$ cat config.mk
export PLATFORM = ihp-sg13g2
export DESIGN_NAME = mux_n_pipe
export DESIGN_NICKNAME = d
export VERILOG_FILES = /design/src/rtl/mux_n_pipe_pkg.sv /design/src/rtl/mux_n_pipe_rr_arbiter.sv /design/src/rtl/mux_n_pipe.sv
export SDC_FILE = /design/constraint.sdc
export NUM_CORES = 1
export LEC_CHECK = 0
export ABC_AREA = 1
export BUFFER_PORTS_ARGS = -buffer_cell sg13g2_buf_4
export CORE_MARGIN = 22
export CORE_UTILIZATION = 55
export CTS_BUF_LIST = sg13g2_buf_8
export CTS_CLUSTER_SIZE = 6
export DETAILED_ROUTE_END_ITERATION = 8
export GPL_ROUTABILITY_DRIVEN = 0
export PLACE_DENSITY = 0.95
export SYNTH_ARGS = -nofsm -noshare
export SYNTH_HDL_FRONTEND = slang
export SYNTH_SLANG_ARGS = --single-unit
export TNS_END_PERCENT = 1
$ cat constraint.sdc
create_clock -name clk -period 4.1 [get_ports clk]
set_clock_uncertainty 0.05 [all_clocks]
set_input_delay 0.41 -clock clk [delete_from_list [all_inputs] [get_ports clk]]
set_output_delay 0.41 -clock clk [all_outputs]
set_load 0.005 [all_outputs]
$ cat src/rtl/mux_n_pipe_pkg.sv
// Shared constants for the N-way pipelined mux: mode encodings and beat counter width.
package mux_n_pipe_pkg;
  localparam logic MODO_FIJO = 1'b0;
  localparam logic MODO_RR   = 1'b1;
  localparam int   CNT_W     = 16;

  // Saturating increment for the accepted-beat counter.
  function automatic logic [CNT_W-1:0] sat_inc(input logic [CNT_W-1:0] v);
    return (v == '1) ? v : v + 1'b1;
  endfunction
endpackage

$ cat src/rtl/mux_n_pipe_rr_arbiter.sv
// Round-robin grant: first requester found scanning ptr, ptr+1, ... modulo N.
module rr_arbiter #(
  parameter int N     = 4,
  parameter int SEL_W = $clog2(N)
) (
  input  logic [N-1:0]     req,
  input  logic [SEL_W-1:0] ptr,
  output logic [N-1:0]     grant,
  output logic [SEL_W-1:0] idx,
  output logic             any
);
  localparam logic [SEL_W:0] NL = (SEL_W+1)'(N);

  logic [SEL_W:0] j;

  always_comb begin
    grant = '0;
    idx   = '0;
    any   = 1'b0;
    j     = '0;
    for (int k = 0; k < N; k++) begin
      // ptr < N and k < N, so a single subtract wraps the scan position
      j = {1'b0, ptr} + (SEL_W+1)'(k);
      if (j >= NL) j = j - NL;
      if (!any && req[j[SEL_W-1:0]]) begin
        any = 1'b1;
        idx = j[SEL_W-1:0];
      end
    end
    grant[idx] = any;
  end
endmodule

$ cat src/rtl/mux_n_pipe.sv
// N-input mux with fixed-select or round-robin arbitration into a single registered output beat.
module mux_n_pipe
  import mux_n_pipe_pkg::*;
#(
  parameter int WIDTH = 32,
  parameter int N_IN  = 4,
  parameter int SEL_W = $clog2(N_IN)
) (
  input  logic                  clk,
  input  logic                  rst_n,
  input  logic [N_IN*WIDTH-1:0] datos,
  input  logic [N_IN-1:0]       in_valid,
  output logic [N_IN-1:0]       in_ready,
  input  logic [SEL_W-1:0]      sel,
  input  logic                  modo,
  output logic [WIDTH-1:0]      salida,
  output logic                  out_valid,
  input  logic                  out_ready,
  output logic [SEL_W-1:0]      src,
  output logic                  err_sel,
  output logic [CNT_W-1:0]      cnt
);
  localparam logic [SEL_W:0]     N_L  = (SEL_W+1)'(N_IN);
  localparam logic [SEL_W-1:0]   LAST = SEL_W'(N_IN-1);

  logic [N_IN-1:0][WIDTH-1:0] ch;
  logic [SEL_W-1:0]           ptr, rr_idx, g_idx;
  logic [N_IN-1:0]            rr_grant, rdy;
  logic                       rr_any, sel_ok, free, xfer;

  assign ch = datos;

  rr_arbiter #(.N(N_IN), .SEL_W(SEL_W)) u_arb (
    .req   (in_valid),
    .ptr   (ptr),
    .grant (rr_grant),
    .idx   (rr_idx),
    .any   (rr_any)
  );

  assign sel_ok = ({1'b0, sel} < N_L);
  assign free   = !out_valid || out_ready;

  // Fixed mode offers ready on sel even without a pending valid.
  always_comb begin
    rdy = '0;
    if (rst_n && free) begin
      if (modo == MODO_RR) rdy = rr_grant;
      else if (sel_ok)     rdy[sel] = 1'b1;
    end
  end

  assign in_ready = rdy;
  assign xfer     = |(rdy & in_valid);
  assign g_idx    = (modo == MODO_RR) ? rr_idx : sel;

  always_ff @(posedge clk or negedge rst_n) begin
    if (!rst_n) begin
      out_valid <= 1'b0;
      salida    <= '0;
      src       <= '0;
    end else if (xfer) begin
      out_valid <= 1'b1;
      salida    <= ch[g_idx];
      src       <= g_idx;
    end else if (out_ready) begin
      out_valid <= 1'b0;
    end
  end

  always_ff @(posedge clk or negedge rst_n) begin
    if (!rst_n)                          ptr <= '0;
    else if (modo == MODO_RR && xfer)    ptr <= (rr_idx == LAST) ? '0 : rr_idx + 1'b1;
  end

  always_ff @(posedge clk or negedge rst_n) begin
    if (!rst_n)                     cnt <= '0;
    else if (out_valid && out_ready) cnt <= sat_inc(cnt);
  end

  always_ff @(posedge clk or negedge rst_n) begin
    if (!rst_n)                           err_sel <= 1'b0;
    else if (modo == MODO_FIJO && !sel_ok) err_sel <= 1'b1;
  end

  logic unused_any;
  assign unused_any = rr_any;
endmodule

; ---- After elaboration in Yosys (flattened, before gate mapping)
; Index checks and enable logic that the tools add are counted.
; Widths: inputs -> output; s select.
[totals]
regBits = 53
inputBits = 138
elab_cells = 80
[classes]
n_addsub = 9
magnitude_cmp = 13
eq_ne = 2
n_mux = 32
bitwise = 3
n_reduce_logical = 16
[ops]
columns = operator, count
row1 = $bmux 32 s2, 1
row2 = $mux 32, 1
row3 = $lt 2x3->1 const B, 7
row4 = $mux 2, 10
row5 = $add 16x1->16 const B, 1
row6 = $eq 16x16->1 const B, 1
row7 = $mux 1, 12
row8 = $ge 3x3->1 const B, 3
row9 = $and 4x4->4, 2
row10 = $bmux 1 s2, 4
row11 = $logic_and 1x1->1, 8
row12 = $mux 4, 2
row13 = $sub 2x1->2 const B, 4
row14 = $add 2x2->3 const B, 2
row15 = $demux 1 s2, 2
row16 = $ge 2x1->1 const B, 2
row17 = $logic_not 1->1, 4
row18 = $reduce_or 4->1, 1
row19 = $add 2x1->3 const B, 1
row20 = $ge 2x3->1 const B, 1
row21 = $add 2x1->2 const B, 1
row22 = $eq 2x2->1 const B, 1
row23 = $reduce_and 2->1, 1
row24 = $reduce_bool 2->1, 1
row25 = other kinds (2), 2

; ---- Depth between registers and ports, before layout
; Gate-level depths: netlist of run 1.
[logic_depth]
ltp_word = 24
ltp_mapped = 19
depth_no_buf = 18

; ---- Modules after synthesis
; From an unflattened synthesis of run 1, not the netlist that was laid out.
[unflattened]
hier_cells = 497
area_unflattened_um2 = 6676.8
[by_module_without_submodules]
columns = module, instances, cells_each, area_per_inst_um2
row1 = mux_n_pipe, 1, 441, 6145.2
row2 = rr_arbiter, 1, 56, 531.6

; ---- Worst setup path after synthesis of run 1
; No wires, ideal clock.
[synth_timing]
kind = input -> register
startpoint = in in_valid[3]
endpoint = reg salida[13]
setup_time_ns = 0.122
arrival_time_ns = 1.488
setup_slack_ns = 2.439
stages = 18
path_cell_list = nand2_1 > inv_1 > nor2_1 > nand2_1 > nand3_1 > nor3_1 > nor2_1 > nor2_1 > nand2_1 > nand2_1 > nand3_1 > nand2_1 > inv_1 > nand2_2 > buf_8 > buf_8 > nor2_1 > a21oi_1
[synth_via]
elab_chain_cells = 21
word_cells_on_any_way = 35
classes_between = 2 x order compare / 23 x mux / 2 x bitwise / 8 x reduce/logical
[synth_lines]
columns = item, line_no
row1 = start: declaration, mux_n_pipe.sv:12  ; input logic [N_IN-1:0] in_valid,
row2 = $bmux 1 s2, mux_n_pipe_rr_arbiter.sv:25  ; if (!any && req[j[SEL_W-1:0]]) begin
row3 = $mux 1 (implied by the code), mux_n_pipe_rr_arbiter.sv:25
row4 = $mux 1, mux_n_pipe_rr_arbiter.sv:25
row5 = $logic_not 1->1, mux_n_pipe_rr_arbiter.sv:25
row6 = $logic_and 1x1->1, mux_n_pipe_rr_arbiter.sv:25
row7 = $mux 1, mux_n_pipe_rr_arbiter.sv:25
row8 = $logic_not 1->1, mux_n_pipe_rr_arbiter.sv:25
row9 = $logic_and 1x1->1, mux_n_pipe_rr_arbiter.sv:25
row10 = [5 not listed], -
row11 = $logic_and 1x1->1 (implied by the code), mux_n_pipe_rr_arbiter.sv:30  ; grant[idx] = any;
row12 = $mux 1 (implied by the code), mux_n_pipe_rr_arbiter.sv:30
row13 = $demux 1 s2, mux_n_pipe_rr_arbiter.sv:30
row14 = $and 4x4->4 (no source line), -
row15 = $mux 4, mux_n_pipe.sv:48  ; if (modo == MODO_RR) rdy = rr_grant;
row16 = $mux 4, mux_n_pipe.sv:47  ; if (rst_n && free) begin
row17 = $and 4x4->4, mux_n_pipe.sv:54  ; assign xfer = |(rdy & in_valid);
row18 = $reduce_or 4->1, mux_n_pipe.sv:54
row19 = end signal: assignment, mux_n_pipe.sv:64  ; salida <= ch[g_idx];
row20 = end: declaration, mux_n_pipe.sv:16  ; output logic [WIDTH-1:0] salida,
; Parallel ways exist; a longest one is shown, timed or not. The select of a mux whose other input is x is not followed.
; A chain may end at the register's enable or synchronous reset.

; ---- Worst setup path in the final report of run 1
[layout_timing]
startpoint = reg ptr[0]
endpoint = reg salida[19]
[layout_via]
elab_chain_cells = 23
word_cells_on_any_way = 50
classes_between = 7 x add/sub / 6 x order compare / 27 x mux / 2 x bitwise / 8 x reduce/logical
[layout_lines]
columns = item, line_no
row1 = start: declaration, mux_n_pipe.sv:27  ; logic [SEL_W-1:0] ptr, rr_idx, g_idx;
row2 = start signal: assignment, mux_n_pipe.sv:73  ; else if (modo == MODO_RR && xfer) ptr <= (rr_idx == LAST) ? '0 : rr_idx + 1'b1;
row3 = branches (longest 23 deep; another with $add 2x1->3), -
; Parallel ways; which one is timed is not known. The select of a mux whose other input is x is not followed.

==> impl_metrics.ini, run 1 <==
[worst_setup_path]
crit_fanout = 8
cp.arrival_ns = 2.58
cp_data_required_time_ns = 4.09
start_kind = register
critPathKind = reg2reg
critPathCaptureType = register

[die]
io-pin-count = 194
die_area_um2 = 24800
rows = 29
die_h_um = 157.5
nWellTaps = 0
start_util_pct = 57.04
design.core.area_um2 = 12420
die_width_um = 157.5

[layout]
syn_to_final_growth_pct = 42.29
stdcell_area_um2 = 10080
multiInputGateArea_um2 = 3607
n_fill_cell = 472
finish.utilization_pct = 81.17
n_antenna_cell = 0
nets = 945
seqCellArea_um2 = 2596
drive_above_1_share_pct = 28.47

[grt]
grt_pass1_vias = 4617
grt_pass1_wl_um = 32700
grt.total_usage_pct = 12.10
antenna_found_initial = 0
grt-ovfl-total = 0
grt_max_degree = 9

[cts]
cts_tree = done
post-cts-setup-buffers = 0
cts_made_buffers = 9
clockRootBuffer = buf_8
cts_buffer_depth = 2
path_clk_slew_ns = 0.03
cts_resized = 0
cts_sinks = 53
clk_latency_ns = 0.18
hold_buffers = 0
h-tree-depth = 3

[detailed_routing]
avgViaCountPerCell = 5.840
totalWireLength_um = 21660
dr.first_iter.drc_count = 314
drc = 0
dr.pass1.iters = 4
wl_per_cell_um = 26.80
num_vias = 4719
ant_nets = 0

[synth]
ys_warn_count = 1
syn_area_per_cell_um2 = 12.09
netlist_area_um2 = 7083
syn_inst = 586
synth_fp_nets = 724
yosysUniqueCellTypes = 26
ys_seq_elements = 53
ys_seq_area_share_pct = 36.65

[run_status]
status = finished, final reports clean

[placed_design]
dp_hpwl_um = 18780
port_buffers = 192
place_area_um2 = 9850

[sta]
relSlewSlack_pct = 91.03
fin_tns_setup_ns = 0
tightest_slew_ns = 0.2249
rsz0062_at_grt = false
fin_crit_sh_pct = 63.05
finalSetupViolations = 0
finalHoldViolations = 0
maxSlewViolCount = 0
post-route-min-period_ns = 2.585
maxClockFrequency_ghz = 0.3868
drv_fanout = 0

[run]
maxCapViolations = 0

[pwr]
ir_worst_vdd_mv = 4.248
p_int_mw = 1.689
power_switching_mw = 0.9612
clockPowerShare_pct = 11.0
p_sw_share_pct = 36.27
power_density_nw_per_um2 = 263.0
seq_power_share_pct = 40.5
comb_power_share_pct = 48.5
p_leak_nw = 245.9

[hold_path]
worstHoldPathType = reg2reg
cell usage in the layout (no fill, tap or decap):
cell	netlist	layout
o21ai_1	68	68
buf_8	5	9
tielo	1	1
nand3_1	24	24
dfrbpq_1	53	53
inv_4	1	1
and2_1	1	1
xor2_1	7	7
nand2_2	11	11
nor2_2	7	7
nor2b_2	7	7
inv_2	1	1
nand2b_1	1	1
a21oi_1	101	101
a21o_1	2	2
inv_1	84	87
nor2_1	81	81
nand4_1	1	1
buf_1	6	52
nand2_1	85	85
buf_4	5	192
a21oi_2	2	2
xnor2_1	10	10
nor2b_1	2	2
nor3_1	2	2
registers in the layout, summed over array words and instances, names as in the netlist:
register and count:
src 2, out_valid 1, salida 32, cnt 16, ptr 2
per-layer routing:
layer / routed length (um) / up-vias / track usage, %
Metal1: - / 2347 / -
Metal2: 10300 / 2093 / 29.92
Metal3: 9804 / 275 / 19.25
Metal4: 1540 / 4 / 0.5482
Metal5: 8 / - / 0
cells by family (layout without fill, tap and decap cells):
logic type | after synthesis | count (layout) | synth area share, %
and+or+nand+nor | 222 | 222 | 25.03
AOI/OAI and AO/OA | 173 | 173 | 22.41
buffers and inverters | 120 | 342 | 12.32
DFF | 53 | 53 | 36.65
xor gates and xnor gates | 17 | 17 | 3.484
other | 1 | 1 | 0.1025
metrics by stage:
stage	power [mW]	hold WS (ns)	instances	setup WS, ns
floorplan	1.823	0.2252	586	2.439
detailed placement	2.345	0.2457	796	1.586
finish	2.651	0.2517	808	1.515
CTS	2.644	0.2576	808	1.578
global placement	2.271	0.2400	796	1.748
global route	2.831	0.2733	808	1.286
cell type report:
type / instances / area share [%]
multi-input combinational: 412 / 35.79
sequential: 53 / 25.76
inverter: 86 / 4.716
clock buffer: 9 / 2.106
timing repair buffer: 244 / 31.40
clock inverter: 3 / 0.1620
tie: 1 / 0.07201
worst max-delay path, stage by stage (launching register included):
cell,delay [ns]
dfrbpq_1,0.28
buf_1,0.20
nand2_1,0.11
nand2_1,0.08
nor2_1,0.07
nor2_1,0.12
nand2_1,0.08
nand3_1,0.07
a21oi_1,0.11
a21oi_2,0.13
buf_1,0.19
buf_1,0.21
buf_1,0.21
buf_1,0.20
o21ai_1,0.09
a21oi_1,0.08
nor2_1,0.06
a21oi_1,0.10
power by group through the flow:
stage	registers (mW)	logic (mW)	clock network (mW)
floorplan	1.05	0.772	0
global placement	1.07	1.20	0
detailed placement	1.08	1.27	0
CTS	1.08	1.27	0.296
global route	1.09	1.43	0.316
finish	1.07	1.29	0.292
Yosys cell counts:
cell,instances,area [um^2]
dfrbpq_1,53,2596
buf_8,5,117.9
nor2_2,7,76.20
xnor2_1,10,145.2
nand2_1,85,616.9
nand3_1,24,217.7
a21oi_2,2,29.03
a21oi_1,101,916.3
buf_2,18,163.3
buf_1,6,43.55
nor2b_1,2,18.14
nand2_2,11,119.8
inv_2,1,7.258
nand2b_1,1,9.072
xor2_1,7,101.6
tielo,1,7.258
nand4_1,1,10.89
nor3_1,2,18.14
nor2b_2,7,88.91
nor2_1,81,587.9
buf_4,5,72.58
inv_4,1,10.89
and2_1,1,9.072
o21ai_1,68,616.9
a21o_1,2,25.40
inv_1,84,457.2
path summary, 6_finish.rpt:
check / slack [ns] / startpoint / depth (start not counted) / end
setup reg to reg: 1.51 / ptr[0] / 17 / salida[19]
setup / recovery: 1.51 / ptr[0] / 17 / salida[19]
hold reg to reg: 0.25 / salida[11] / 2 / salida[11]
min in group asynchronous: 0.41 / rst_n / 1 / salida[20]
max in group asynchronous: 2.81 / rst_n / 4 / cnt[7]
hold / removal: 0.25 / salida[11] / 2 / salida[11]
Note: power is estimated with default switching activity, not from simulation.
==> run 2: changes to the inputs <==
- CORE_UTILIZATION: 55 -> 46
- PLACE_DENSITY: 0.95 -> 0.87
- clock period: 4.1 -> 2.2 ns (I/O delays scaled with it)
==> run 2 against run 1 <==
Clock power up 85%. Critical endpoint is now salida[5]. Clock-buffer cell count unchanged. Highest routed layer is now Metal4. Via count fell by 2.5%. Non-clock buffer count is 14 higher. Combinational power increased by 95%. Critical path type unchanged. Wire length is 2.0% lower. Register-to-register slack got worse by 1.4 ns. Core utilization down 12 points. Maximum frequency increased by 24%.
==> impl_metrics.ini, run 2 (same netlist as run 1, synthesis figures left out) <==
[sta]
rsz0062_at_grt = true
drv_fanout = 0
finalSetupViolations = 0
post-route-min-period_ns = 2.087
fin_tns_setup_ns = 0
whs_ns = 0.1615
maxSlewViolCount = 0
relSlewSlack_pct = 90.24
maxClockFrequency_ghz = 0.4792
setup_ws_ns = 0.1132
finalHoldViolations = 0
tightest_slew_ns = 0.2447
fin_crit_sh_pct = 94.86

[run_status]
status = finished, final reports clean

[pwr]
power_density_nw_per_um2 = 491.4
p_leak_nw = 387.8
power_mw = 5.057
ir_worst_vdd_mv = 10.95

[die]
die_width_um = 168.1
design.core.area_um2 = 14980
rows = 32
die_area_um2 = 28250
die_h_um = 168.1
start_util_pct = 47.29
nWellTaps = 0
io-pin-count = 194

[layout]
syn_to_final_growth_pct = 45.29
stdcell_count = 822
reg_top3 = salida: 32 flops, cnt: 16 flops
top_register = salida
n_fill_cell = 699
final_common_cell = buf_4
layout_common_cells = 194 x buf_4, 99 x a21oi_1, 87 x inv_1
largest_reg_flops = 32
drive_above_1_share_pct = 31.14
nets = 959
n_antenna_cell = 0

[grt]
grtUsagemetal4_pct = 0.2890
grt-busiest-layer = Metal2
grt.total_usage_pct = 10.21
grt_pass1_wl_um = 32310
grt_max_degree = 9
use_metal3_pct = 17.19
grtUsagemetal2_pct = 24.16
grt-ovfl-total = 0
antenna_found_initial = 0
grt_pass1_vias = 4647

[detailed_routing]
num_vias = 4600
dr.pass1.iters = 4
wl_per_cell_um = 25.82
totalWireLength_um = 21230
dr.first_iter.drc_count = 281
avgViaCountPerCell = 5.596
ant_nets = 0
drc = 0

[worst_setup_path]
cp_data_required_time_ns = 2.20
cp.arrival_ns = 2.09
path_delay_family = simple AND/OR/NAND/NOR gates
cp_slowest_stage_delay_ns = 0.23
critPathCaptureType = register
critPathKind = reg2reg
crit_fanout = 8
start_kind = register
crit_chain = inv_4 > buf_1 > nand2_1 > nand2_1 > nand2_1 > nand2_1 > nor2_1 > nand2_1 > nand2_1 > nand2_2 > nand2_1 > nor2_1 > nor2b_1 > nor3_1 > nor2_1 > nand2_2 > buf_8 > buf_2 > buf_2 > nor2_1 > a21oi_1
slowest_stage = dfrbpq_2
cp_num_buf_inv = 5
path_common_cell = nand2_1

[cts]
h-tree-depth = 3
hold_buffers = 0
cts_made_buffers = 9
cts_buffer_depth = 2
cts_tree = done
clk_latency_ns = 0.17
cts_sinks = 53
path_clk_slew_ns = 0.03
clockRootBuffer = buf_8

[run]
maxCapViolations = 0

[placed_design]
pre_cts_ws_ns = -0.008130
dpl.cell_count = 809
dp_hpwl_um = 18470
port_buffers = 192

[hold_path]
worstHoldPathType = in2reg
-- run 2: cell types whose count changed in the layout (fill, tap and decap cells not counted), sizes merged --
cell  before  now
buf      253  267
-- run 2: final cells by class --
type,count,area [um^2],share of cell area (%)
Clock buffer,9,212.3,2.063
Clock inverter,3,16.33,0.1587
Inverter,86,475.4,4.619
Multi-Input combinational cell,412,3647,35.44
Sequential cell,53,2598,25.25
Tie cell,1,7.258,0.07052
Timing Repair Buffer,258,3335,32.40
-- run 2: where the power goes --
group / internal (mW) / switching (mW)
clock: 0.305 / 0.235
combinational: 1.13 / 1.39
sequential: 1.82 / 0.180
-- run 2: worst paths after layout --
kind | end | slack [ns] | cells past startpoint | start
max in group asynchronous | src[1] | 1.03 | 5 | rst_n
setup reg to reg | salida[5] | 0.11 | 21 | ptr[0]
setup / recovery | salida[5] | 0.11 | 21 | ptr[0]
hold / removal | out_valid | 0.16 | 2 | out_ready
hold reg to reg | salida[7] | 0.25 | 2 | salida[7]
min in group asynchronous | salida[31] | 0.39 | 2 | rst_n
-- run 2: worst register-to-register path: stages, from the launching register on --
cell      delay [ns]
dfrbpq_2        0.23
inv_4           0.06
buf_1           0.09
nand2_1         0.06
nand2_1         0.08
nand2_1         0.07
nand2_1         0.10
nor2_1          0.08
nand2_1         0.06
nand2_1         0.07
nand2_2         0.09
nand2_1         0.05
nor2_1          0.03
nor2b_1         0.09
nor3_1          0.06
nor2_1          0.11
nand2_2         0.13
buf_8           0.12
buf_2           0.08
buf_2           0.12
nor2_1          0.08
a21oi_1         0.04
-- run 2: per-stage QoR --
stage / cell area [um^2] / utilization, %
3_3_place_gp: 9988 / 66.68
4_1_cts: 10230 / 68.28
2_1_floorplan: 7083 / -
3_5_place_dp: 9996 / 66.73
5_1_grt: 10290 / 68.70
6_report: 10290 / 68.70
-- run 2: repair_timing --
| action | in CTS | in global routing |
|---|---|---|
| resized for setup | 2 | 14 |
| gates cloned | 0 | 0 |
| setup buffers | 0 | 1 |
| endpoints found under the setup margin | 2 | 40 |
-- run 2: layer usage --
metal	up-vias	wire, um
Metal5	-	0
Metal4	0	734
Metal3	150	10240
Metal2	2071	10260
Metal1	2379	-
==> run 3: changes to the inputs <==
- BUFFER_PORTS_ARGS: -buffer_cell sg13g2_buf_4 -> -buffer_cell sg13g2_buf_2
==> run 3 against run 2 <==
Clock-buffer cell count is the same. Final cell count grew 0.61%. Setup slack gained 0.077 ns. Non-clock buffer count grew 5. Highest routed layer unchanged.
==> impl_metrics.ini, run 3 (same netlist as run 1, synthesis figures left out) <==
[run_status]
status = finished, final reports clean

[worst_setup_path]
crit_fanout = 8
reg2reg_to = salida[22]
cp_data_required_time_ns = 2.20
r2r_cells = 19
start_kind = register
cp.arrival_ns = 2.01
slowest_stage = dfrbpq_2
crit_chain = buf_4 > nand2_1 > inv_1 > nor2_1 > nand2_1 > nand3_1 > nor3_1 > nor2_1 > nor2_2 > nand2_1 > nand2_1 > nand3_1 > nand2_1 > inv_1 > nand2_2 > buf_4 > buf_2 > nor2_1 > a21oi_1
rrSetupSlack_ns = 0.19
path_common_cell = nand2_1
reg2reg_from = ptr[0]
cp_num_buf_inv = 5
path_delay_family = simple AND/OR/NAND/NOR gates
critPathKind = reg2reg
cp_slowest_stage_delay_ns = 0.24
critPathCaptureType = register

[layout]
drive_above_1_share_pct = 30.23
final_common_cell = buf_2
syn_to_final_growth_pct = 30.94
top_register = salida
stdcell_count = 827
reg_top3 = salida: 32 flops, cnt: 16 flops
n_antenna_cell = 0
largest_reg_flops = 32
nets = 964
layout_common_cells = 202 x buf_2, 101 x a21oi_1, 87 x inv_1
finish.utilization_pct = 61.92

[cts]
cts_sinks = 53
clockRootBuffer = buf_8
clk_latency_ns = 0.17
path_clk_slew_ns = 0.03
cts_buffer_depth = 2
cts_made_buffers = 9
h-tree-depth = 3
post-cts-setup-buffers = 0
cts_tree = done

[sta]
drv_fanout = 0
relSlewSlack_pct = 89.17
finalHoldViolations = 0
finalSetupViolations = 0
fin_crit_sh_pct = 91.36
post-route-min-period_ns = 2.010
tightest_slew_ns = 0.2716
rsz0062_at_grt = true
maxClockFrequency_ghz = 0.4976
maxSlewViolCount = 0

[die]
rows = 32
design.core.area_um2 = 14980
nWellTaps = 0
die_h_um = 168.1
start_util_pct = 47.29
die_width_um = 168.1
io-pin-count = 194
die_area_um2 = 28250

[pwr]
power_switching_mw = 1.771
p_leak_nw = 422.4
comb_power_share_pct = 47.7
p_int_mw = 3.072
p_sw_share_pct = 36.56
clockPowerShare_pct = 11.0
ir_worst_vdd_mv = 9.079
power_density_nw_per_um2 = 522.1
seq_power_share_pct = 41.2

[grt]
antenna_found_initial = 0
grt-ovfl-total = 0
grt_max_degree = 9
grt_pass1_vias = 4784
grt_pass1_wl_um = 31680
grt.total_usage_pct = 9.931

[detailed_routing]
dr.first_iter.drc_count = 215
avgViaCountPerCell = 5.602
dr.pass1.iters = 5
wl_metal2_um = 9847
dr_wl_metal4_um = 984
metal3_length_um = 10060
totalWireLength_um = 20900
ant_nets = 0
num_vias = 4633
wl_per_cell_um = 25.27
drc = 0

[placed_design]
port_buffers = 192
dpl.cell_count = 815
dp_hpwl_um = 18020

[hold_path]
holdPathStages = 2
worstHoldPathType = in2reg
hp-start = out_ready
hold_end = out_valid

[run]
maxCapViolations = 0
## run 3: cell types whose count changed in the layout (fill, tap and decap cells not counted), moves of 2 or more
cell | before | now
buf_2 | 12 | 202
buf_1 | 50 | 54
nand2_1 | 83 | 85
buf_4 | 194 | 4
nand2_2 | 13 | 11
nor2_2 | 11 | 8
nor2_1 | 77 | 80
a21oi_2 | 4 | 2
a21oi_1 | 99 | 101
## run 3: through the flow
| stage | power, mW | setup WS [ns] | setup TNS [ns] | hold slack (ns) | area [um^2] |
|---|---|---|---|---|---|
| after global routing | 5.189 | -0.01724 | -0.05032 | 0.1494 | 9275 |
| after detailed placement | 4.260 | 0.04018 | 0 | 0.2425 | 9012 |
| after floorplan | 3.398 | 0.5709 | 0 | 0.2252 | 7083 |
| final | 4.842 | 0.1902 | 0 | 0.1592 | 9275 |
| after global placement | 4.151 | 0.1932 | 0 | 0.2369 | 9012 |
| after CTS | 4.806 | 0.02610 | 0 | 0.1492 | 9241 |
## run 3: cell type report
cell class / instances / area (um^2)
multi-input combinational: 412 / 3611
sequential: 53 / 2600
clock inverter: 3 / 16.33
timing repair buffer: 263 / 2353
tie: 1 / 7.258
fill: 783 / 5704
clock buffer: 9 / 212.3
inverter: 86 / 475.4
## run 3: how the worst max path moves through the flow
stage	from	to	slack (ns)	cells after the start
after global placement	ptr[0]	salida[10]	0.19	14
after floorplan	cnt[0]	cnt[0]	0.57	18
final	ptr[0]	salida[22]	0.19	19
after detailed placement	ptr[0]	salida[22]	0.04	19
after global routing	ptr[0]	salida[30]	-0.02	19
after CTS	ptr[0]	salida[4]	0.03	19
## run 3: worst reg2reg max path: cells and delay by family (launching register included)
family                 cells  stage delay, ns
AOI/OAI and AO/OA          1            0.07
buffers and inverters      5            0.49
DFF                        1            0.24
and+or+nand+nor           13            1.04
## run 3: power by group through the flow
| stage | registers (mW) | clock network [mW] | logic [mW] |
|---|---|---|---|
| final | 2.00 | 0.535 | 2.31 |
| after global routing | 2.03 | 0.575 | 2.59 |
| after floorplan | 1.96 | 0 | 1.44 |
| after detailed placement | 2.01 | 0 | 2.25 |
| after CTS | 2.00 | 0.547 | 2.26 |
| after global placement | 1.99 | 0 | 2.16 |
## run 3: metal layers
metal | part of all wire [%] | track usage [%]
Metal5 | 0 | 0
Metal4 | 4.7 | 0.3532
Metal3 | 48 | 16.77
Metal2 | 47 | 23.36
## run 3: timing repair
action / CTS / global route
setup endpoints to repair: 0 / 42
hold buffers: 0 / 0
resized for setup: 0 / 12
